## src/rtl/ifft32_pkg.sv

```systemverilog
`default_nettype none
// +--------------------------------------------------------------------------+
// | Module      : ifft32_pkg                                                 |
// | Description : Shared constants, bank state encoding and bit-reversal     |
// |               helpers for the 32-point IFFT output reorder block.        |
// | Revision    : 1.0 - initial release                                      |
// +--------------------------------------------------------------------------+
package ifft32_pkg;

  localparam int DW    = 14;     // component width, signed S4.9
  localparam int N     = 32;     // IFFT size
  localparam int LOGN  = 5;      // log2(N)
  localparam int BEATS = N / 2;  // two-lane beats per frame

  // Per-bank occupancy state
  typedef enum logic [1:0] {
    EMPTY    = 2'd0,
    FILLING  = 2'd1,
    FULL     = 2'd2,
    DRAINING = 2'd3
  } bank_state_t;

  function automatic logic [3:0] bitrev4(input logic [3:0] x);
    return {x[0], x[1], x[2], x[3]};
  endfunction

  function automatic logic [4:0] bitrev5(input logic [4:0] x);
    return {x[0], x[1], x[2], x[3], x[4]};
  endfunction

endpackage
`default_nettype wire

```

## src/rtl/reorder_bank.sv

```systemverilog
`default_nettype none
// +--------------------------------------------------------------------------+
// | Module      : reorder_bank                                               |
// | Description : 32-entry register file, two write ports (upper/lower lane) |
// |               sharing one enable, one asynchronous read port.            |
// | Revision    : 1.0 - initial release                                      |
// +--------------------------------------------------------------------------+
// | Ports                                                                    |
// |   clk        in   clock                                                  |
// |   we         in   write both lanes this cycle                            |
// |   wr_addr_u  in   bin written by the upper lane                          |
// |   wr_addr_l  in   bin written by the lower lane                          |
// |   wr_data_u  in   {real, imag} for the upper lane                        |
// |   wr_data_l  in   {real, imag} for the lower lane                        |
// |   rd_addr    in   bin to read                                            |
// |   rd_data    out  {real, imag} at rd_addr                                |
// +--------------------------------------------------------------------------+
module reorder_bank
  import ifft32_pkg::*;
(
  input  logic              clk,
  input  logic              we,
  input  logic [LOGN-1:0]   wr_addr_u,
  input  logic [LOGN-1:0]   wr_addr_l,
  input  logic [2*DW-1:0]   wr_data_u,
  input  logic [2*DW-1:0]   wr_data_l,
  input  logic [LOGN-1:0]   rd_addr,
  output logic [2*DW-1:0]   rd_data
);

  logic [2*DW-1:0] r_mem [N];

  // The two lanes of one beat always target bins b and b+16, so the write
  // addresses never collide.
  always_ff @(posedge clk) begin
    if (we) begin
      r_mem[wr_addr_u] <= wr_data_u;
      r_mem[wr_addr_l] <= wr_data_l;
    end
  end

  assign rd_data = r_mem[rd_addr];

endmodule
`default_nettype wire

```

## src/rtl/ifft32_output_reorder.sv

```systemverilog
`default_nettype none
// +--------------------------------------------------------------------------+
// | Module      : ifft32_output_reorder                                      |
// | Description : Collects bit-reversed two-lane beats into a ping-pong      |
// |               buffer and replays each frame as a natural-order serial    |
// |               stream (bin 0..31) with valid/ready back-pressure.         |
// | Revision    : 1.0 - initial release                                      |
// +--------------------------------------------------------------------------+
// | Ports                                                                    |
// |   clk, rst_n          clock, asynchronous active-low reset               |
// |   in_valid/in_ready   beat handshake                                     |
// |   U_real/U_imag       upper lane sample (S4.9)                           |
// |   L_real/L_imag       lower lane sample (S4.9)                           |
// |   out_valid/out_ready sample handshake                                   |
// |   out_real/out_imag   sample, bit-exact copy of the input                |
// |   out_index           natural bin index 0..31                            |
// |   out_last            high with bin 31                                   |
// +--------------------------------------------------------------------------+
module ifft32_output_reorder
  import ifft32_pkg::*;
(
  input  logic            clk,
  input  logic            rst_n,
  input  logic            in_valid,
  output logic            in_ready,
  input  logic [DW-1:0]   U_real,
  input  logic [DW-1:0]   U_imag,
  input  logic [DW-1:0]   L_real,
  input  logic [DW-1:0]   L_imag,
  output logic            out_valid,
  input  logic            out_ready,
  output logic [DW-1:0]   out_real,
  output logic [DW-1:0]   out_imag,
  output logic [LOGN-1:0] out_index,
  output logic            out_last
);

  bank_state_t     r_bank_state [2];
  logic            r_wr_bank;
  logic            r_rd_bank;
  logic [3:0]      r_wr_cnt;
  logic [LOGN-1:0] r_rd_cnt;
  logic            r_out_valid;
  logic [DW-1:0]   r_out_real;
  logic [DW-1:0]   r_out_imag;
  logic [LOGN-1:0] r_out_index;
  logic            r_out_last;

  logic            w_wr_fire;
  logic            w_wr_last;
  logic            w_rd_avail;
  logic            w_rd_load;
  logic            w_rd_last;
  logic [1:0]      w_we;
  logic [LOGN-1:0] w_addr_u;
  logic [LOGN-1:0] w_addr_l;
  logic [2*DW-1:0] w_rd_data [2];
  logic [2*DW-1:0] w_sel_data;

  // ---------------- write side ----------------
  assign in_ready  = (r_bank_state[r_wr_bank] == EMPTY) ||
                     (r_bank_state[r_wr_bank] == FILLING);
  assign w_wr_fire = in_valid && in_ready;
  assign w_wr_last = w_wr_fire && (r_wr_cnt == 4'(BEATS - 1));
  assign w_we      = w_wr_fire ? (r_wr_bank ? 2'b10 : 2'b01) : 2'b00;
  assign w_addr_u  = {1'b0, bitrev4(r_wr_cnt)};
  assign w_addr_l  = {1'b1, bitrev4(r_wr_cnt)};

  // ---------------- read side ----------------
  // Bin 0 is always written by beat 0, so the drain may begin in the same
  // cycle the final beat of the frame is being written.
  assign w_rd_avail = (r_bank_state[r_rd_bank] == FULL) ||
                      (r_bank_state[r_rd_bank] == DRAINING) ||
                      (w_wr_last && (r_wr_bank == r_rd_bank));
  assign w_rd_load  = w_rd_avail && (!r_out_valid || out_ready);
  assign w_rd_last  = w_rd_load && (r_rd_cnt == LOGN'(N - 1));
  assign w_sel_data = w_rd_data[r_rd_bank];

  for (genvar b = 0; b < 2; b++) begin : g_bank
    reorder_bank u_bank (
      .clk       (clk),
      .we        (w_we[b]),
      .wr_addr_u (w_addr_u),
      .wr_addr_l (w_addr_l),
      .wr_data_u ({U_real, U_imag}),
      .wr_data_l ({L_real, L_imag}),
      .rd_addr   (r_rd_cnt),
      .rd_data   (w_rd_data[b])
    );
  end

  always_ff @(posedge clk or negedge rst_n) begin
    if (!rst_n) begin
      r_bank_state[0] <= EMPTY;
      r_bank_state[1] <= EMPTY;
      r_wr_bank       <= 1'b0;
      r_rd_bank       <= 1'b0;
      r_wr_cnt        <= '0;
      r_rd_cnt        <= '0;
      r_out_valid     <= 1'b0;
      r_out_real      <= '0;
      r_out_imag      <= '0;
      r_out_index     <= '0;
      r_out_last      <= 1'b0;
    end else begin
      if (w_wr_fire) begin
        r_wr_cnt <= r_wr_cnt + 4'd1;
        if (w_wr_last) r_wr_bank <= ~r_wr_bank;
      end

      // Read update comes second so it overrides the FULL set when the drain
      // starts on the very cycle the frame completes.
      for (int b = 0; b < 2; b++) begin
        if (w_wr_fire && (r_wr_bank == 1'(b)))
          r_bank_state[b] <= w_wr_last ? FULL : FILLING;
        if (w_rd_load && (r_rd_bank == 1'(b)))
          r_bank_state[b] <= w_rd_last ? EMPTY : DRAINING;
      end

      if (w_rd_load) begin
        r_out_valid <= 1'b1;
        r_out_real  <= w_sel_data[2*DW-1:DW];
        r_out_imag  <= w_sel_data[DW-1:0];
        r_out_index <= r_rd_cnt;
        r_out_last  <= (r_rd_cnt == LOGN'(N - 1));
        r_rd_cnt    <= r_rd_cnt + LOGN'(1);
        if (w_rd_last) r_rd_bank <= ~r_rd_bank;
      end else if (out_ready) begin
        r_out_valid <= 1'b0;
      end
    end
  end

  assign out_valid = r_out_valid;
  assign out_real  = r_out_real;
  assign out_imag  = r_out_imag;
  assign out_index = r_out_index;
  assign out_last  = r_out_last;

endmodule
`default_nettype wire

```

## config.mk

```make
export PLATFORM = ihp-sg13g2
export DESIGN_NAME = ifft32_output_reorder
export DESIGN_NICKNAME = d
export VERILOG_FILES = /design/src/rtl/ifft32_pkg.sv /design/src/rtl/reorder_bank.sv /design/src/rtl/ifft32_output_reorder.sv
export SDC_FILE = /design/constraint.sdc
export NUM_CORES = 2
export LEC_CHECK = 0
export BUFFER_PORTS_ARGS = -buffer_cell sg13g2_buf_2
export CAP_MARGIN = 20
export CORE_UTILIZATION = 50
export DETAILED_ROUTE_END_ITERATION = 8
export GPL_ROUTABILITY_DRIVEN = 0
export PLACE_DENSITY = 0.78
export SETUP_SLACK_MARGIN = 0.05
export SYNTH_ARGS = -nofsm -noshare
export SYNTH_HDL_FRONTEND = slang
export SYNTH_SLANG_ARGS = --single-unit
export TNS_END_PERCENT = 1
```

## constraint.sdc

```tcl
create_clock -name clk -period 2.8 [get_ports clk]
set_input_delay 0.14 -clock clk [delete_from_list [all_inputs] [get_ports clk]]
set_output_delay 0.14 -clock clk [all_outputs]
set_load 0.05 [all_outputs]
```

## Word level (Yosys, flattened, before mapping)

Memory sizes are Yosys's and may differ from the RTL's.
Index checks and enable logic that the tools add are counted.

- Bits of input ports: 60
- Flip-flop bits (word level): 50
- Output and inout port bits: 36
- Word-level logic and storage cells: 70
- Memories: 2
- Memory bits (writable): 1792

Memories:

| memory | words | width | read ports | clocked after Yosys merged registers in | wr ports | line | source |
|---|---|---|---|---|---|---|---|
| g_bank[0].u_bank.r_mem | 32 | 28 | 1 | 0 | 2 | reorder_bank.sv:31 | `logic [2*DW-1:0] r_mem [N];` |
| g_bank[1].u_bank.r_mem | 32 | 28 | 1 | 0 | 2 | reorder_bank.sv:31 |  |

- Muxes and demuxes: 23
- Bitwise operators: 4
- Equal/unequal tests: 6
- $lt $le $gt $ge: 2
- Reduce and logical (&&, ||, !) cells: 20
- Add/sub/neg operators: 2

Operator list:

| cell | count |
|---|---|
| 28-bit two-way mux | 3 |
| 2-bit two-way mux | 14 |
| 1-bit logical AND | 9 |
| 1-bit two-way mux | 6 |
| 2-bit nonzero test | 3 |
| 5-bit by 1-bit adder with 5-bit output (second input constant) | 1 |
| 5-bit equality test (second input constant) | 1 |
| 4-bit by 1-bit adder with 4-bit output (second input constant) | 1 |
| 2-bit equality test (second input constant) | 2 |
| 4-bit equality test (second input constant) | 1 |
| 2-bit greater-or-equal comparator (second input constant) | 2 |
| 1-bit logical OR | 4 |
| 1-bit inverter with 2-bit output | 2 |
| 2-bit AND reduction | 2 |
| 2-bit by 1-bit equality test with 1-bit output (second input constant) | 1 |
| 2-bit zero test | 1 |
| 1-bit inverter | 2 |
| 1-bit equality test | 1 |
| 1-bit zero test | 1 |

## Logic depth before layout (Yosys ltp)

- Depth after elaboration: 14
- Gate-level depth with buffers: 11
- Mapped depth without buffers: 6

## Hierarchy

From an unflattened synthesis, not the netlist that was laid out.

- Cells, all modules: 9088
- Area total of the unflattened synthesis: 199965.2 um^2

Modules (own cells, without submodules):

| module | instances | area each (um^2) | cells each | sequential area each (um^2) |
|---|---|---|---|---|
| reorder_bank at g_bank[1].u_bank | 1 | 97816.1 | 3845 | 43894.0 |
| reorder_bank at g_bank[0].u_bank | 1 | 97319.2 | 4970 | 43894.0 |
| ifft32_output_reorder | 1 | 4829.9 | 273 | 2351.5 |

## Least setup slack after synthesis

No wires, ideal clock.

- Path kind: register to register
- Start: reg r_rd_cnt[0]
- End: reg r_out_imag[12], in the netlist out_imag[12]
- Slack: 1.475 ns
- Required time: 2.674 ns
- Library setup time: 0.126 ns
- Stages on the path, launching flop included: 9
- Period minus slack after synthesis: 1.325 ns
- Data arrival time: 1.199 ns
- Path buffers: 4
- Cell sequence: dfrbpq_1 buf_8 buf_8 buf_4 buf_4 mux4_1 mux4_1 a22oi_1 nand3_1

- Word-level cells in the longest chain between the ends: 4
- Elaborated cells between the ends (all ways): 5
- Classes of those cells: mux: 3; memory: 2

Ends and longest elaborated chain:

| item | line | source |
|---|---|---|
| from (decl) | ifft32_output_reorder.sv:42 | `logic [LOGN-1:0] r_rd_cnt;` |
| from (signal assigned) | ifft32_output_reorder.sv:126 | `r_rd_cnt <= r_rd_cnt + LOGN'(1);` |
| memory read 32 x 28 bit | -- |  |
| 28-bit two-way mux (not written as such) (*) (3 in a row) | ifft32_output_reorder.sv:77 | `assign w_sel_data = w_rd_data[r_rd_bank];` |
| to (signal assigned) | ifft32_output_reorder.sv:123 | `r_out_imag <= w_sel_data[DW-1:0];` |
| to (decl) | ifft32_output_reorder.sv:45 | `logic [DW-1:0] r_out_imag;` |

Every way passes the cells marked *; elsewhere a longest branch is shown, timed or not. The select of a mux whose other input is x is not followed.
A chain may end at the register's enable or synchronous reset.

==> impl_metrics.ini <==
[status]
outcome = finished, violations left
violations = fanout limit

[power]
peakVddDrop_mv = 22.9
power_density_nw_per_um2 = 572
p_leak_nw = 9310
fin_total_pwr_mw = 106

[sta]
hold_viol_final = 0
rsz0062_at_grt = false
tns_ps = 0
worst_slew_pin_slew_ps = 873
fin_hold_ws_ps = 291
finalClockSkew_ps = 10.3
slew_viol_final = 0
period_minus_slack_ps = 2510
min_period_over_period_pct = 89.6
drv_fanout = 2
slew_headroom_pct = 65.2
max_freq_mhz = 398
setup_violations = 0

[synthesis]
synth-seq-area-share_pct = 57.6
synthMuxAreaShare_pct = 32.9
synthXorXnorAreaFrac_pct = 0.0835
synth-simple-area-share_pct = 2.36
synth-compound-area-share_pct = 1.30
netlist.area_leader.share_pct = 57.6
synth_top_cell_by_area = dfrbpq_1
ys_seq_elements = 1840
synth_cells = 5446
synth_ff_type = dfrbpq_1
synthesis.area_um2 = 156000
yosys-top-cells-area = dfrbpq_1 (58%), mux2_1 (22%), mux4_1 (11%)
synth_comb_area_leader = multiplexers
synth_cell_types = 41
avgSynthCellArea_um2 = 28.7
ys_warn_count = 1

[final_layout]
layout.nets = 8008
fin_area_um2 = 185000
drive_above_1_share_pct = 8.91
final_util_pct = 59.6
area_growth_pct = 18.3

[placement]
dp_hpwl_um = 251000
io_buffers = 95
place_area_um2 = 169000

[worst_setup_path]
critPathKind = reg -> reg
worstPathCellList = buf_1, nand2b_1, nand2b_1, nor3_2, buf_2, buf_2, mux2_1
end_kind = register
worstPathArrival_ps = 2830
slowest_stage = nor3_2
critPathLaunchType = register
crit_path_max_fanout = 8
slowest_delay_ps = 710
required_ps = 3120

[floorplan]
nWellTaps = 0
die_w_um = 594
dieArea_um2 = 353000
start_util_pct = 50.4
core_area_um2 = 310000
row_count = 147
die_height_um = 594
pin_count = 96

[drt]
num_vias = 51800
antenna_left = 0
viasPerCell = 6.49
firstDrtPassIters = 5
drc_errors = 0
wl_per_cell_um = 42.7
drt_wl_total_um = 341000
dr.first_iter.drc_count = 3181

[clock_tree]
numCtsBuffers = 311
path_clk_slew_ps = 30
cts.path.max_buffers = 4
clk_latency_ps = 440
cts_sinks = 1840
post_cts_resized = 0
htreeDepth = 6
cts_tree = done
root_buffer = buf_16

[global_routing]
grt_max_degree = 17
grt_pass1_wl_um = 485000
grt_pass1_vias = 55000
track_usage_pct = 12.1
antenna_found_initial = 9
grt_overflow_total = 0

[hold_path]
hold_path_class = in -> reg

[run]
drv_cap = 0
==> kinds of logic after synthesis <==
group,after synthesis
mux,2352
flops,1840
buf+inv,640
simple gates,408
compound gates,196
xor+xnor,9
other cells,1
==> routing by layer <==
metal,part of all wire (%),track usage (%),wire length (um)
Metal5,0.52,0.197,1760
Metal4,4.1,0.785,14000
Metal3,46,20.3,156000
Metal2,50,28.0,169000
==> synthesized netlist by cell type (50+ instances only) <==
cell / count
buf_1: 243
mux4_1: 440
nand3_1: 50
a22oi_1: 91
dfrbpq_1: 1840
o21ai_1: 56
mux2_1: 1911
buf_4: 121
nor2_1: 86
nand2_1: 74
buf_2: 75
buf_8: 172
==> per-stage QoR <==
stage / instances / setup WS, ps
2_1_floorplan: 7237 / 1480
3_3_place_gp: 7576 / 355
3_5_place_dp: 7576 / 347
4_1_cts: 7972 / 304
5_1_grt: 7973 / 253
6_report: 7981 / 290
==> final cells by class <==
type	instances	area [um2]
tie cells	1792	13000
flip-flops and latches	1840	90100
inverters	16	88.9
diodes	9	49.0
repair buffers	1022	9190
fillers	14100	125000
multi-input cells	2965	57300
clock buffers	337	15300
==> report_power, final <==
part / internal, mW / switching [mW]
clock network: 17.5 / 8.43
logic: 15.1 / 10.8
registers: 50.0 / 3.95
==> repair_timing <==
action,CTS,global route
setup buffers,0,0
hold buffers,59,0
hold endpoints to repair,527,0
==> final timing paths <==
kind                                                 end          from  slack [ps]  cells after the start
max in group asynchronous                    out_imag[5]         rst_n        1620                      4
min in group asynchronous                    out_imag[6]         rst_n         410                      2
hold reg to reg                             out_index[2]  out_index[2]         300                      2
setup / recovery           g_bank[1].u_bank.r_mem[17][2]   r_wr_cnt[3]         290                      7
hold / removal             g_bank[1].u_bank.r_mem[2][24]    U_real[10]         290                      3
setup reg to reg           g_bank[1].u_bank.r_mem[17][2]   r_wr_cnt[3]         290                      7
==> layout by cell type (no fill, tap or decap), types with 5 or more instances in the layout <==
master	instances
mux2_1	1911
dfrbpq_1	1840
tiehi	1792
buf_1	638
mux4_1	440
buf_16	337
buf_2	258
a22oi_1	91
nor2_1	86
nand2_1	74
dlygate4sd3_1	59
o21ai_1	56
nand3_1	50
nand2b_1	45
buf_4	36
a21oi_1	31
buf_8	31
nor2_2	28
and2_1	24
nor2b_1	16
nor4_1	16
inv_1	15
nand4_1	14
nor3_1	12
a221oi_1	11
antennanp	9
nor3_2	8
xnor2_1	8
or2_1	7
and3_1	5
and4_1	5
a21o_1	5
==> flip-flops by register name, summed over array words and instances (netlist names) <==
name / count
g_bank.u_bank.r_mem: 1792
out_imag: 14
out_real: 14
out_index: 5
r_rd_cnt: 5
r_wr_cnt: 4
r_bank_state: 2
out_last: 1
out_valid: 1
r_rd_bank: 1
r_wr_bank: 1
==> critical path: cells and delay by family, from the launching register on <==
family,cells,cell delay [ps]
flops,1,180
mux,1,200
simple gates,3,1210
buf+inv,3,790
No activity file was read; power rests on OpenSTA's default activity.
